[src/rtl/riscv32_icache_pkg.sv]
// Shared types and default geometry for the direct-mapped instruction cache.
package riscv32_icache_pkg;

   typedef enum logic {
      IDLE   = 1'b0,
      REFILL = 1'b1
   } state_t;

   localparam int unsigned DEF_NUM_LINES      = 16;
   localparam int unsigned DEF_WORDS_PER_LINE = 4;

   // Clears the in-line byte offset, leaving the line base address.
   function automatic logic [31:0] line_mask(input int unsigned words);
      return ~(32'(words * 4) - 32'd1);
   endfunction

endpackage

[src/rtl/riscv32_icache_if.sv]
// Fetch port, refill memory port and perf counters of riscv32_icache.
interface riscv32_icache_if;
   logic        icache_go;
   logic        icache_flush;
   logic        i_cache_rden;
   logic [31:0] i_cache_rdaddr;
   logic        i_cache_rdhit;
   logic [31:0] i_cache_rddata;
   logic        mem_rden;
   logic [31:0] mem_rdaddr;
   logic        mem_rdvalid;
   logic [31:0] mem_rddata;
   logic [31:0] hit_cnt;
   logic [31:0] miss_cnt;

   modport master (
      output icache_go, icache_flush, i_cache_rden, i_cache_rdaddr, mem_rdvalid, mem_rddata,
      input  i_cache_rdhit, i_cache_rddata, mem_rden, mem_rdaddr, hit_cnt, miss_cnt
   );

   modport slave (
      input  icache_go, icache_flush, i_cache_rden, i_cache_rdaddr, mem_rdvalid, mem_rddata,
      output i_cache_rdhit, i_cache_rddata, mem_rden, mem_rdaddr, hit_cnt, miss_cnt
   );
endinterface

[src/rtl/riscv32_icache_refill.sv]
// Line refill engine: IDLE/REFILL FSM, beat counter and memory word handshake.
module riscv32_icache_refill
   import riscv32_icache_pkg::*;
#(
   parameter int unsigned WORDS_PER_LINE = DEF_WORDS_PER_LINE
) (
   input  logic                              clk,
   input  logic                              rstn,
   input  logic                              go,
   input  logic                              flush,
   input  logic                              rden,
   input  logic                              lookup_hit,
   input  logic [31:0]                       rdaddr,
   input  logic                              mem_rdvalid,
   output logic                              busy,
   output logic                              start_c,
   output logic                              accept_c,
   output logic                              fill_done_c,
   output logic [$clog2(WORDS_PER_LINE)-1:0] beat,
   output logic [31:0]                       line_base,
   output logic                              mem_rden,
   output logic [31:0]                       mem_rdaddr
);

   localparam int unsigned OFS_W = $clog2(WORDS_PER_LINE);
   localparam logic [OFS_W-1:0] LAST_BEAT = OFS_W'(WORDS_PER_LINE - 1);
   localparam logic [31:0] LINE_MASK = line_mask(WORDS_PER_LINE);

   state_t state;
   logic   cancelled;

   assign busy     = (state == REFILL);
   assign mem_rden = busy;
   assign start_c  = ~busy & rden & go & ~lookup_hit & ~flush;
   assign accept_c = mem_rden & mem_rdvalid;
   // A flush seen at any point of the refill keeps the new line invalid.
   assign fill_done_c = accept_c & (beat == LAST_BEAT) & ~cancelled & ~flush;

   always_ff @(posedge clk) begin
      if (!rstn) begin
         state      <= IDLE;
         beat       <= '0;
         cancelled  <= 1'b0;
         line_base  <= '0;
         mem_rdaddr <= '0;
      end else begin
         case (state)
            IDLE: begin
               if (start_c) begin
                  state      <= REFILL;
                  beat       <= '0;
                  cancelled  <= 1'b0;
                  line_base  <= rdaddr & LINE_MASK;
                  mem_rdaddr <= rdaddr & LINE_MASK;
               end
            end
            REFILL: begin
               if (flush) cancelled <= 1'b1;
               if (accept_c) begin
                  if (beat == LAST_BEAT) begin
                     state      <= IDLE;
                     beat       <= '0;
                     mem_rdaddr <= '0;
                  end else begin
                     beat       <= beat + OFS_W'(1);
                     mem_rdaddr <= mem_rdaddr + 32'd4;
                  end
               end
            end
            default: state <= IDLE;
         endcase
      end
   end

endmodule

[src/rtl/riscv32_icache.sv]
// Direct-mapped instruction cache with 0-cycle lookup and word-by-word refill.
// Optional perf counters enabled by defining RISCV32_ICACHE_PERF_CNT_EN.
module riscv32_icache
   import riscv32_icache_pkg::*;
#(
   parameter int unsigned NUM_LINES      = DEF_NUM_LINES,
   parameter int unsigned WORDS_PER_LINE = DEF_WORDS_PER_LINE
) (
   input logic             clk,
   input logic             rstn,
   riscv32_icache_if.slave bus
);

   localparam int unsigned IDX_W   = $clog2(NUM_LINES);
   localparam int unsigned OFS_W   = $clog2(WORDS_PER_LINE);
   localparam int unsigned TAG_LSB = IDX_W + OFS_W + 2;
   localparam int unsigned TAG_W   = 32 - TAG_LSB;

   logic [TAG_W-1:0] tag_mem  [NUM_LINES];
   logic [31:0]      data_mem [NUM_LINES * WORDS_PER_LINE];
   logic [NUM_LINES-1:0] valid;

   logic [IDX_W-1:0] idx, fill_idx;
   logic [OFS_W-1:0] ofs, beat;
   logic [TAG_W-1:0] tag, fill_tag;
   logic [31:0]      line_base;
   logic             lookup_hit, busy, start_c, accept_c, fill_done_c;
   logic             unused_base_bits;

   assign idx = bus.i_cache_rdaddr[TAG_LSB-1:OFS_W+2];
   assign ofs = bus.i_cache_rdaddr[OFS_W+1:2];
   assign tag = bus.i_cache_rdaddr[31:TAG_LSB];

   assign fill_idx         = line_base[TAG_LSB-1:OFS_W+2];
   assign fill_tag         = line_base[31:TAG_LSB];
   assign unused_base_bits = ^line_base[OFS_W+1:0];

   assign lookup_hit         = valid[idx] && (tag_mem[idx] == tag);
   assign bus.i_cache_rdhit  = bus.i_cache_rden & ~busy & lookup_hit;
   assign bus.i_cache_rddata = data_mem[{idx, ofs}];

   riscv32_icache_refill #(
      .WORDS_PER_LINE(WORDS_PER_LINE)
   ) u_refill (
      .clk        (clk),
      .rstn       (rstn),
      .go         (bus.icache_go),
      .flush      (bus.icache_flush),
      .rden       (bus.i_cache_rden),
      .lookup_hit (lookup_hit),
      .rdaddr     (bus.i_cache_rdaddr),
      .mem_rdvalid(bus.mem_rdvalid),
      .busy       (busy),
      .start_c    (start_c),
      .accept_c   (accept_c),
      .fill_done_c(fill_done_c),
      .beat       (beat),
      .line_base  (line_base),
      .mem_rden   (bus.mem_rden),
      .mem_rdaddr (bus.mem_rdaddr)
   );

   // Storage arrays carry no reset; valid bits alone qualify their contents.
   always_ff @(posedge clk) begin
      if (accept_c) data_mem[{fill_idx, beat}] <= bus.mem_rddata;
      if (fill_done_c) tag_mem[fill_idx] <= fill_tag;
   end

   always_ff @(posedge clk) begin
      if (!rstn) begin
         valid <= '0;
      end else if (bus.icache_flush) begin
         valid <= '0;
      end else if (fill_done_c) begin
         valid[fill_idx] <= 1'b1;
      end
   end

`ifdef RISCV32_ICACHE_PERF_CNT_EN
   logic [31:0] hit_q, miss_q;

   always_ff @(posedge clk) begin
      if (!rstn) begin
         hit_q  <= '0;
         miss_q <= '0;
      end else begin
         if (bus.i_cache_rdhit && (hit_q != '1)) hit_q <= hit_q + 32'd1;
         if (start_c && (miss_q != '1)) miss_q <= miss_q + 32'd1;
      end
   end

   assign bus.hit_cnt  = hit_q;
   assign bus.miss_cnt = miss_q;
`else
   assign bus.hit_cnt  = '0;
   assign bus.miss_cnt = '0;
`endif

endmodule
[src/flat_wrapper.sv]
// flat-port wrapper written by rule: the top's interface ports become plain ports
module riscv32_icache_flat import riscv32_icache_pkg::*;
#(
   parameter int unsigned NUM_LINES      = DEF_NUM_LINES,
   parameter int unsigned WORDS_PER_LINE = DEF_WORDS_PER_LINE
)
  (clk, rstn, bus_icache_go, bus_icache_flush, bus_i_cache_rden, bus_i_cache_rdaddr, bus_mem_rdvalid, bus_mem_rddata, bus_i_cache_rdhit, bus_i_cache_rddata, bus_mem_rden, bus_mem_rdaddr, bus_hit_cnt, bus_miss_cnt);
  riscv32_icache_if bus_i ();
  input logic clk;
  input logic rstn;
  input wire logic [$bits(bus_i.icache_go)-1:0] bus_icache_go;
  input wire logic [$bits(bus_i.icache_flush)-1:0] bus_icache_flush;
  input wire logic [$bits(bus_i.i_cache_rden)-1:0] bus_i_cache_rden;
  input wire logic [$bits(bus_i.i_cache_rdaddr)-1:0] bus_i_cache_rdaddr;
  input wire logic [$bits(bus_i.mem_rdvalid)-1:0] bus_mem_rdvalid;
  input wire logic [$bits(bus_i.mem_rddata)-1:0] bus_mem_rddata;
  output wire logic [$bits(bus_i.i_cache_rdhit)-1:0] bus_i_cache_rdhit;
  output wire logic [$bits(bus_i.i_cache_rddata)-1:0] bus_i_cache_rddata;
  output wire logic [$bits(bus_i.mem_rden)-1:0] bus_mem_rden;
  output wire logic [$bits(bus_i.mem_rdaddr)-1:0] bus_mem_rdaddr;
  output wire logic [$bits(bus_i.hit_cnt)-1:0] bus_hit_cnt;
  output wire logic [$bits(bus_i.miss_cnt)-1:0] bus_miss_cnt;
  assign bus_i.icache_go = bus_icache_go;
  assign bus_i.icache_flush = bus_icache_flush;
  assign bus_i.i_cache_rden = bus_i_cache_rden;
  assign bus_i.i_cache_rdaddr = bus_i_cache_rdaddr;
  assign bus_i.mem_rdvalid = bus_mem_rdvalid;
  assign bus_i.mem_rddata = bus_mem_rddata;
  assign bus_i_cache_rdhit = bus_i.i_cache_rdhit;
  assign bus_i_cache_rddata = bus_i.i_cache_rddata;
  assign bus_mem_rden = bus_i.mem_rden;
  assign bus_mem_rdaddr = bus_i.mem_rdaddr;
  assign bus_hit_cnt = bus_i.hit_cnt;
  assign bus_miss_cnt = bus_i.miss_cnt;
  riscv32_icache #(.NUM_LINES(NUM_LINES), .WORDS_PER_LINE(WORDS_PER_LINE)) u_core (.clk(clk), .rstn(rstn), .bus(bus_i));
endmodule
[config.mk]
export PLATFORM = asap7
export DESIGN_NAME = riscv32_icache_flat
export DESIGN_NICKNAME = d
export VERILOG_FILES = /design/src/rtl/riscv32_icache_pkg.sv /design/src/rtl/riscv32_icache_if.sv /design/src/rtl/riscv32_icache_refill.sv /design/src/rtl/riscv32_icache.sv /design/src/flat_wrapper.sv
export SDC_FILE = /design/constraint.sdc
export NUM_CORES = 2
export LEC_CHECK = 0
export BUFFER_PORTS_ARGS = -buffer_cell BUFx2_ASAP7_75t_R
export CAP_MARGIN = 20
export CORE_MARGIN = 0.75
export CORE_UTILIZATION = 45
export CORNER = TC
export CTS_BUF_LIST = BUFx8_ASAP7_75t_R
export DETAILED_ROUTE_END_ITERATION = 7
export GPL_TIMING_DRIVEN = 0
export PLACE_DENSITY = 0.61
export SLEW_MARGIN = 20
export SYNTH_ARGS = -nofsm -noshare
export SYNTH_HDL_FRONTEND = slang
export SYNTH_HIERARCHICAL = 1
export SYNTH_MINIMUM_KEEP_SIZE = 0
export SYNTH_SLANG_ARGS = --single-unit
export TNS_END_PERCENT = 5
[constraint.sdc]
# times in ps, capacitances in fF
create_clock -name clk -period 800 [get_ports clk]
set_clock_uncertainty 5 [all_clocks]
set_input_delay 120 -clock clk [delete_from_list [all_inputs] [get_ports clk]]
set_output_delay 120 -clock clk [all_outputs]
set_load 1 [all_outputs]
======== Word-level counts from Yosys, hierarchy flattened ========
Memories as Yosys holds them, arrays and structs flattened.
Index checks and enable logic that the tools add are counted.
cells by class
  add/sub/neg operators ................... 2
  order comparisons ....................... 3
  equal/unequal tests ..................... 5
  muxes and demuxes ....................... 23
  bitwise logic cells ..................... 15
  reduce and logical (&&, ||, !) cells .... 6
operator list
  cell                                                                                 number
  32-bit two-way mux                                                                   3
  32-bit case mux with 2 select lines                                                  1
  32-bit by 3-bit adder with 32-bit output, second input constant                      1
  24-bit equality test                                                                 1
  16-bit bitwise OR                                                                    1
  1-bit two-way mux                                                                    11
  4-bit by 5-bit less-than comparator with 1-bit output, second input constant         2
  1-bit AND                                                                            9
  2-bit two-way mux                                                                    3
  2-bit AND reduction                                                                  3
  1-bit inverter                                                                       5
  1-bit binary-select mux with 4-bit select                                            1
  1-bit demux with 4-bit select                                                        1
  4-bit by 1-bit greater-or-equal comparator with 1-bit output, second input constant  1
  2-bit != test, second input constant                                                 2
  1-bit case mux with 2 select lines                                                   2
  2-bit case mux with 2 select lines                                                   1
  2-bit by 1-bit adder with 2-bit output, second input constant                        1
  2-bit equality test, second input constant                                           1
  1-bit logical AND                                                                    2
  2-bit by 1-bit != test with 1-bit output, second input constant                      1
  2-bit OR reduction                                                                   1
storage, ports and cells
  register bits ........................... 80
  bits in writable memories ............... 2432
  input bits .............................. 70
  output and inout port bits .............. 130
  memories ................................ 2
memories
  name             words  width  read ports  clocked after memory_dff  wr ports  line                  text
  u_core.data_mem  64     32     1           0                         1         riscv32_icache.sv:20  logic [31:0] data_mem [NUM_LINES * WORDS_PER_LINE];
  u_core.tag_mem   16     24     1           0                         1         riscv32_icache.sv:19  logic [TAG_W-1:0] tag_mem [NUM_LINES];

======== Depth between registers and ports, before layout ========
  depth in word-level cells ............... 8
  depth in mapped cells ................... 17

======== Hierarchy ========
The synthesis kept the hierarchy.
modules (own cells, without submodules)
  module                 times used  cells an instance  area each (um^2)  sequential area each (um^2)
  riscv32_icache         1           13203              1649.931          713.837
  riscv32_icache_refill  1           406                48.493            18.079

======== Worst setup path after synthesis ========
No wires, ideal clock.
  path type ............................... in2reg
  from .................................... in bus_i_cache_rdaddr[6]
  to ...................................... reg u_core.u_refill.mem_rdaddr[15]
  arrival ................................. 623.6 ps
  path slack .............................. 165.8 ps
  cell stages on the path ................. 16
  cells stage by stage .................... BUFx3 > BUFx3 > BUFx2 > OA211x2 > OAI21x1 > OAI21x1 > OR5x1 > OR5x1 > OR5x1 > NOR3x1 > NOR2x1 > NAND2x1 > INVx1 > BUFx2 > AO32x1 > OA21x2
on the way
  cells in the longest elaborated chain, start to end .. 8
  elaborated cells between the ends (all ways) .. 10
  those cells by class .................... eq/ne (2); mux (2); bitwise (3); reduce/logical (2); memory (1)
RTL lines
  item                                                                                  line                         text
  start, declared                                                                       flat_wrapper.sv:14           input wire logic [$bits(bus_i.i_cache_rdaddr)-1:0] bus_i_cache_rdaddr;
  memory read 16 x 24 bit or 1-bit binary-select mux with 4-bit select (tied branches)  -
  24-bit equality test or 1-bit two-way mux (tied branches)                             riscv32_icache.sv:38         assign lookup_hit = valid[idx] && (tag_mem[idx] == tag);
  1-bit logical AND (*)                                                                 riscv32_icache.sv:38
  via u_core.lookup_hit                                                                 riscv32_icache.sv:27         logic lookup_hit, busy, start_c, accept_c, fill_done_c;
  1-bit inverter (*)                                                                    riscv32_icache_refill.sv:34  assign start_c = ~busy & rden & go & ~lookup_hit & ~flush;
  1-bit AND (*) (2 in series)                                                           riscv32_icache_refill.sv:34
  via u_core.start_c                                                                    riscv32_icache.sv:27
  2-bit by 1-bit != test with 1-bit output (no source line) (*)                         -
  2-bit AND reduction (no source line) (*)                                              -
  end signal, assigned                                                                  riscv32_icache_refill.sv:54  mem_rdaddr <= rdaddr & LINE_MASK;
  end signal, assigned                                                                  riscv32_icache_refill.sv:66  mem_rdaddr <= mem_rdaddr + 32'd4;
  end, declared                                                                         riscv32_icache_refill.sv:22  output logic [31:0] mem_rdaddr
Mark *: on every way through the listed nets, which the timed path passes. The rest lies on a longest branch. The select of a mux whose other input is x is not followed.
A chain may end at the register's enable or synchronous reset.

======== Worst setup path after layout ========
  from .................................... in bus_i_cache_rdaddr[2]
  to ...................................... out bus_i_cache_rddata[30]
on the way
  cells in the longest elaborated chain, start to end .. 1
RTL lines
  item                     line                text
  memory read 64 x 32 bit  -
  end, declared            flat_wrapper.sv:18  output wire logic [$bits(bus_i.i_cache_rddata)-1:0] bus_i_cache_rddata;
Every way passes these cells.

==> flow_summary.json <==
{
  "nFillCells": 19300,
  "grt_pass1_wl_um": 107000,
  "cts-buffers-inserted": 314,
  "hold_viol": 0,
  "path_clk_slew_ps": 14,
  "finalWirelength_um": 86500,
  "rsz0062_at_grt": "true",
  "final-setup-viol-count": 29,
  "maxSlewViolCount": 0,
  "period_needed_ps": 848,
  "ff_latch_area_um2": 732,
  "final_nets": 14200,
  "relSlewSlack_pct": 36.9,
  "grt.total_usage_pct": 24.8,
  "synth_warnings": 34,
  "grt_max_degree": 12,
  "finalPower_mw": 7.96,
  "reg2regPathDepth": 11,
  "clk_latency_ps": 138,
  "die_w_um": 62.9,
  "start_kind": "input port",
  "leakagePower_nw": 1750,
  "violations": "negative setup slack",
  "drc": 0,
  "core_area_um2": 3760,
  "post_drt_wl_per_cell_um": 5.77,
  "syn_avg_cell_area_um2": 0.125,
  "status": "complete, but fails checks",
  "drive_gt1_share_pct": 25.7,
  "antenna_cells": 0,
  "critPathMaxStageDelay_ps": 80,
  "power_density_nw_per_um2": 4410,
  "max_freq_mhz": 1180,
  "dp_hpwl_um": 60600,
  "syn_to_final_growth_pct": 6.24,
  "dieArea_um2": 3960,
  "holdPathStages": 2,
  "netlist_instances": 13600,
  "crit_type": "in -> out",
  "cts.path.max_buffers": 4,
  "end_kind": "output pin",
  "arrival_ps": 723,
  "drtIter0Drc": 4525,
  "gp_congestion": 0.759,
  "cp.required_ps": 675,
  "cap_viol_max_count": 0,
  "fin_util_pct": 47.9,
  "grt_pass1_vias": 118000,
  "cp_max_fo": 10,
  "cts.sinks": 2510,
  "synth_area_um2": 1700,
  "firstDrtPassIters": 8,
  "setup_slack_ps": -48.3,
  "finalCritPeriodShare_pct": 106,
  "cts_root_buffer": "BUFx8",
  "hold_class": "in -> reg",
  "rows": 227,
  "cts_tree": "built",
  "initial_core_util_pct": 45.1,
  "cpMaxStageDelayCell": "BUFx2",
  "multi_input_area_um2": 847,
  "crit_chain": "BUFx2 -> INVx1 -> BUFx2 -> BUFx2 -> BUFx2 -> AO21x1 -> AOI21x1 -> OR3x1 -> NAND3x1 -> AND3x1 -> NOR2x1 -> BUFx2",
  "die_y_um": 62.9,
  "vdd_ir_drop_max_v": 0.00163,
  "overflow": 0,
  "htreeDepth": 5,
  "portBuffers": 98,
  "cpMostUsedCell": "BUFx2",
  "ant_nets": 0,
  "ioPinCount": 200,
  "vias_per_cell": 10.5,
  "route.vias.total": 157000,
  "worst_pin_slew_ps": 202
}
[where the power goes]
part / internal, mW / total, mW / switching, mW
combinational: 0.318 / 0.951 / 0.632
clock: 1.65 / 3.10 / 1.45
sequential: 3.85 / 3.92 / 0.0598
total: 5.83 / 7.96 / 2.14
[worst max-delay path, delay by kind of cell]
kind	cells	cell delay, ps
buffers and inverters	6	364
and+or+nand+nor	4	131
AOI/OAI and AO/OA	2	49
[path summary, 6_finish.rpt]
| check | slack, ps | startpoint | to |
|---|---|---|---|
| max | -48 | bus_i_cache_rdaddr[2] | bus_i_cache_rddata[30] |
| min | 23 | bus_i_cache_rdaddr[21] | u_core/u_refill/line_base[21] |
| max reg2reg | 148 | u_core/u_refill/busy | u_core/data_mem[16][9] |
| min reg2reg | 51 | u_core/tag_mem[14][15] | u_core/tag_mem[14][15] |
[metrics by stage]
step | setup TNS, ps | hold WS, ps | worst slack (ps) | instance area (um^2) | cells
final | -524 | 22.7 | -48.3 | 1800 | 15000
after floorplan | 0 | 47.3 | 166 | 1700 | 13700
after global placement | -2987 | 48.6 | -92.2 | 1730 | 14500
after global routing | -25.1 | 8.07 | -13.9 | 1800 | 15000
after CTS | -3.14 | 0.817 | -1.91 | 1800 | 15000
after detailed placement | -3189 | 50.2 | -94.3 | 1730 | 14500
[cells in the final DEF (no fill, tap or decap), drive strengths merged]
master	instances
OAI22	9
NAND2	418
AO32	21
NAND3	4
OR2	105
OA33	4
AO221	25
OR3	201
AND2	987
AND4	17
NOR2	2478
OAI21	99
NOR3	11
XOR2	1
BUF	1877
OR4	30
CKINVDC	2
TIELO	66
OA211	533
OR5	15
XNOR2	8
AO33	22
AOI21	69
AO31	2
AND3	153
AOI211	13
OA21	81
AOI221	3
INV	534
AO22	13
AO211	3
AO21	3993
OA22	1
AND5	1
AOI22	2
DFFHQN	2510
[flip-flops by register name (all words and copies together) (netlist names)]
register,cells
u_core/data_mem,2048
u_core/tag_mem,384
u_core/u_refill/beat,2
u_core/u_refill/busy,1
u_core/u_refill/cancelled,1
u_core/u_refill/line_base,28
u_core/u_refill/mem_rdaddr,30
u_core/valid,16
[timing repair]
| action | in CTS | in global routing |
|---|---|---|
| cloned | 0 | 0 |
| setup buffers | 0 | 0 |
| gates resized for setup | 5 | 6 |
| endpoints found under the setup margin | 10 | 14 |
| hold endpoints to repair | 8 | 0 |
| hold buffers | 7 | 0 |
[cell type report]
| cell class | instances | share of cell area, % |
|---|---|---|
| multi-input combinational | 9322 | 47.0 |
| sequential | 2510 | 40.6 |
| buffer | 1390 | 5.68 |
| clock buffer | 382 | 3.70 |
| tap | 683 | 1.10 |
| inverter | 381 | 0.926 |
| clock inverter | 155 | 0.476 |
| timing repair buffer | 105 | 0.424 |
| tie | 66 | 0.160 |
[metal layers]
metal	wire length [um]	vias up	share of wire (%)	track usage (%)
M1	-	46300	-	-
M2	23400	84900	27	47.9
M3	37800	20800	44	47.4
M4	17800	4266	21	16.1
M5	6690	589	7.7	11.0
M6	657	69	0.76	0.316
M7	193	-	0.22	0.349
(Power assumes the default switching activity.)
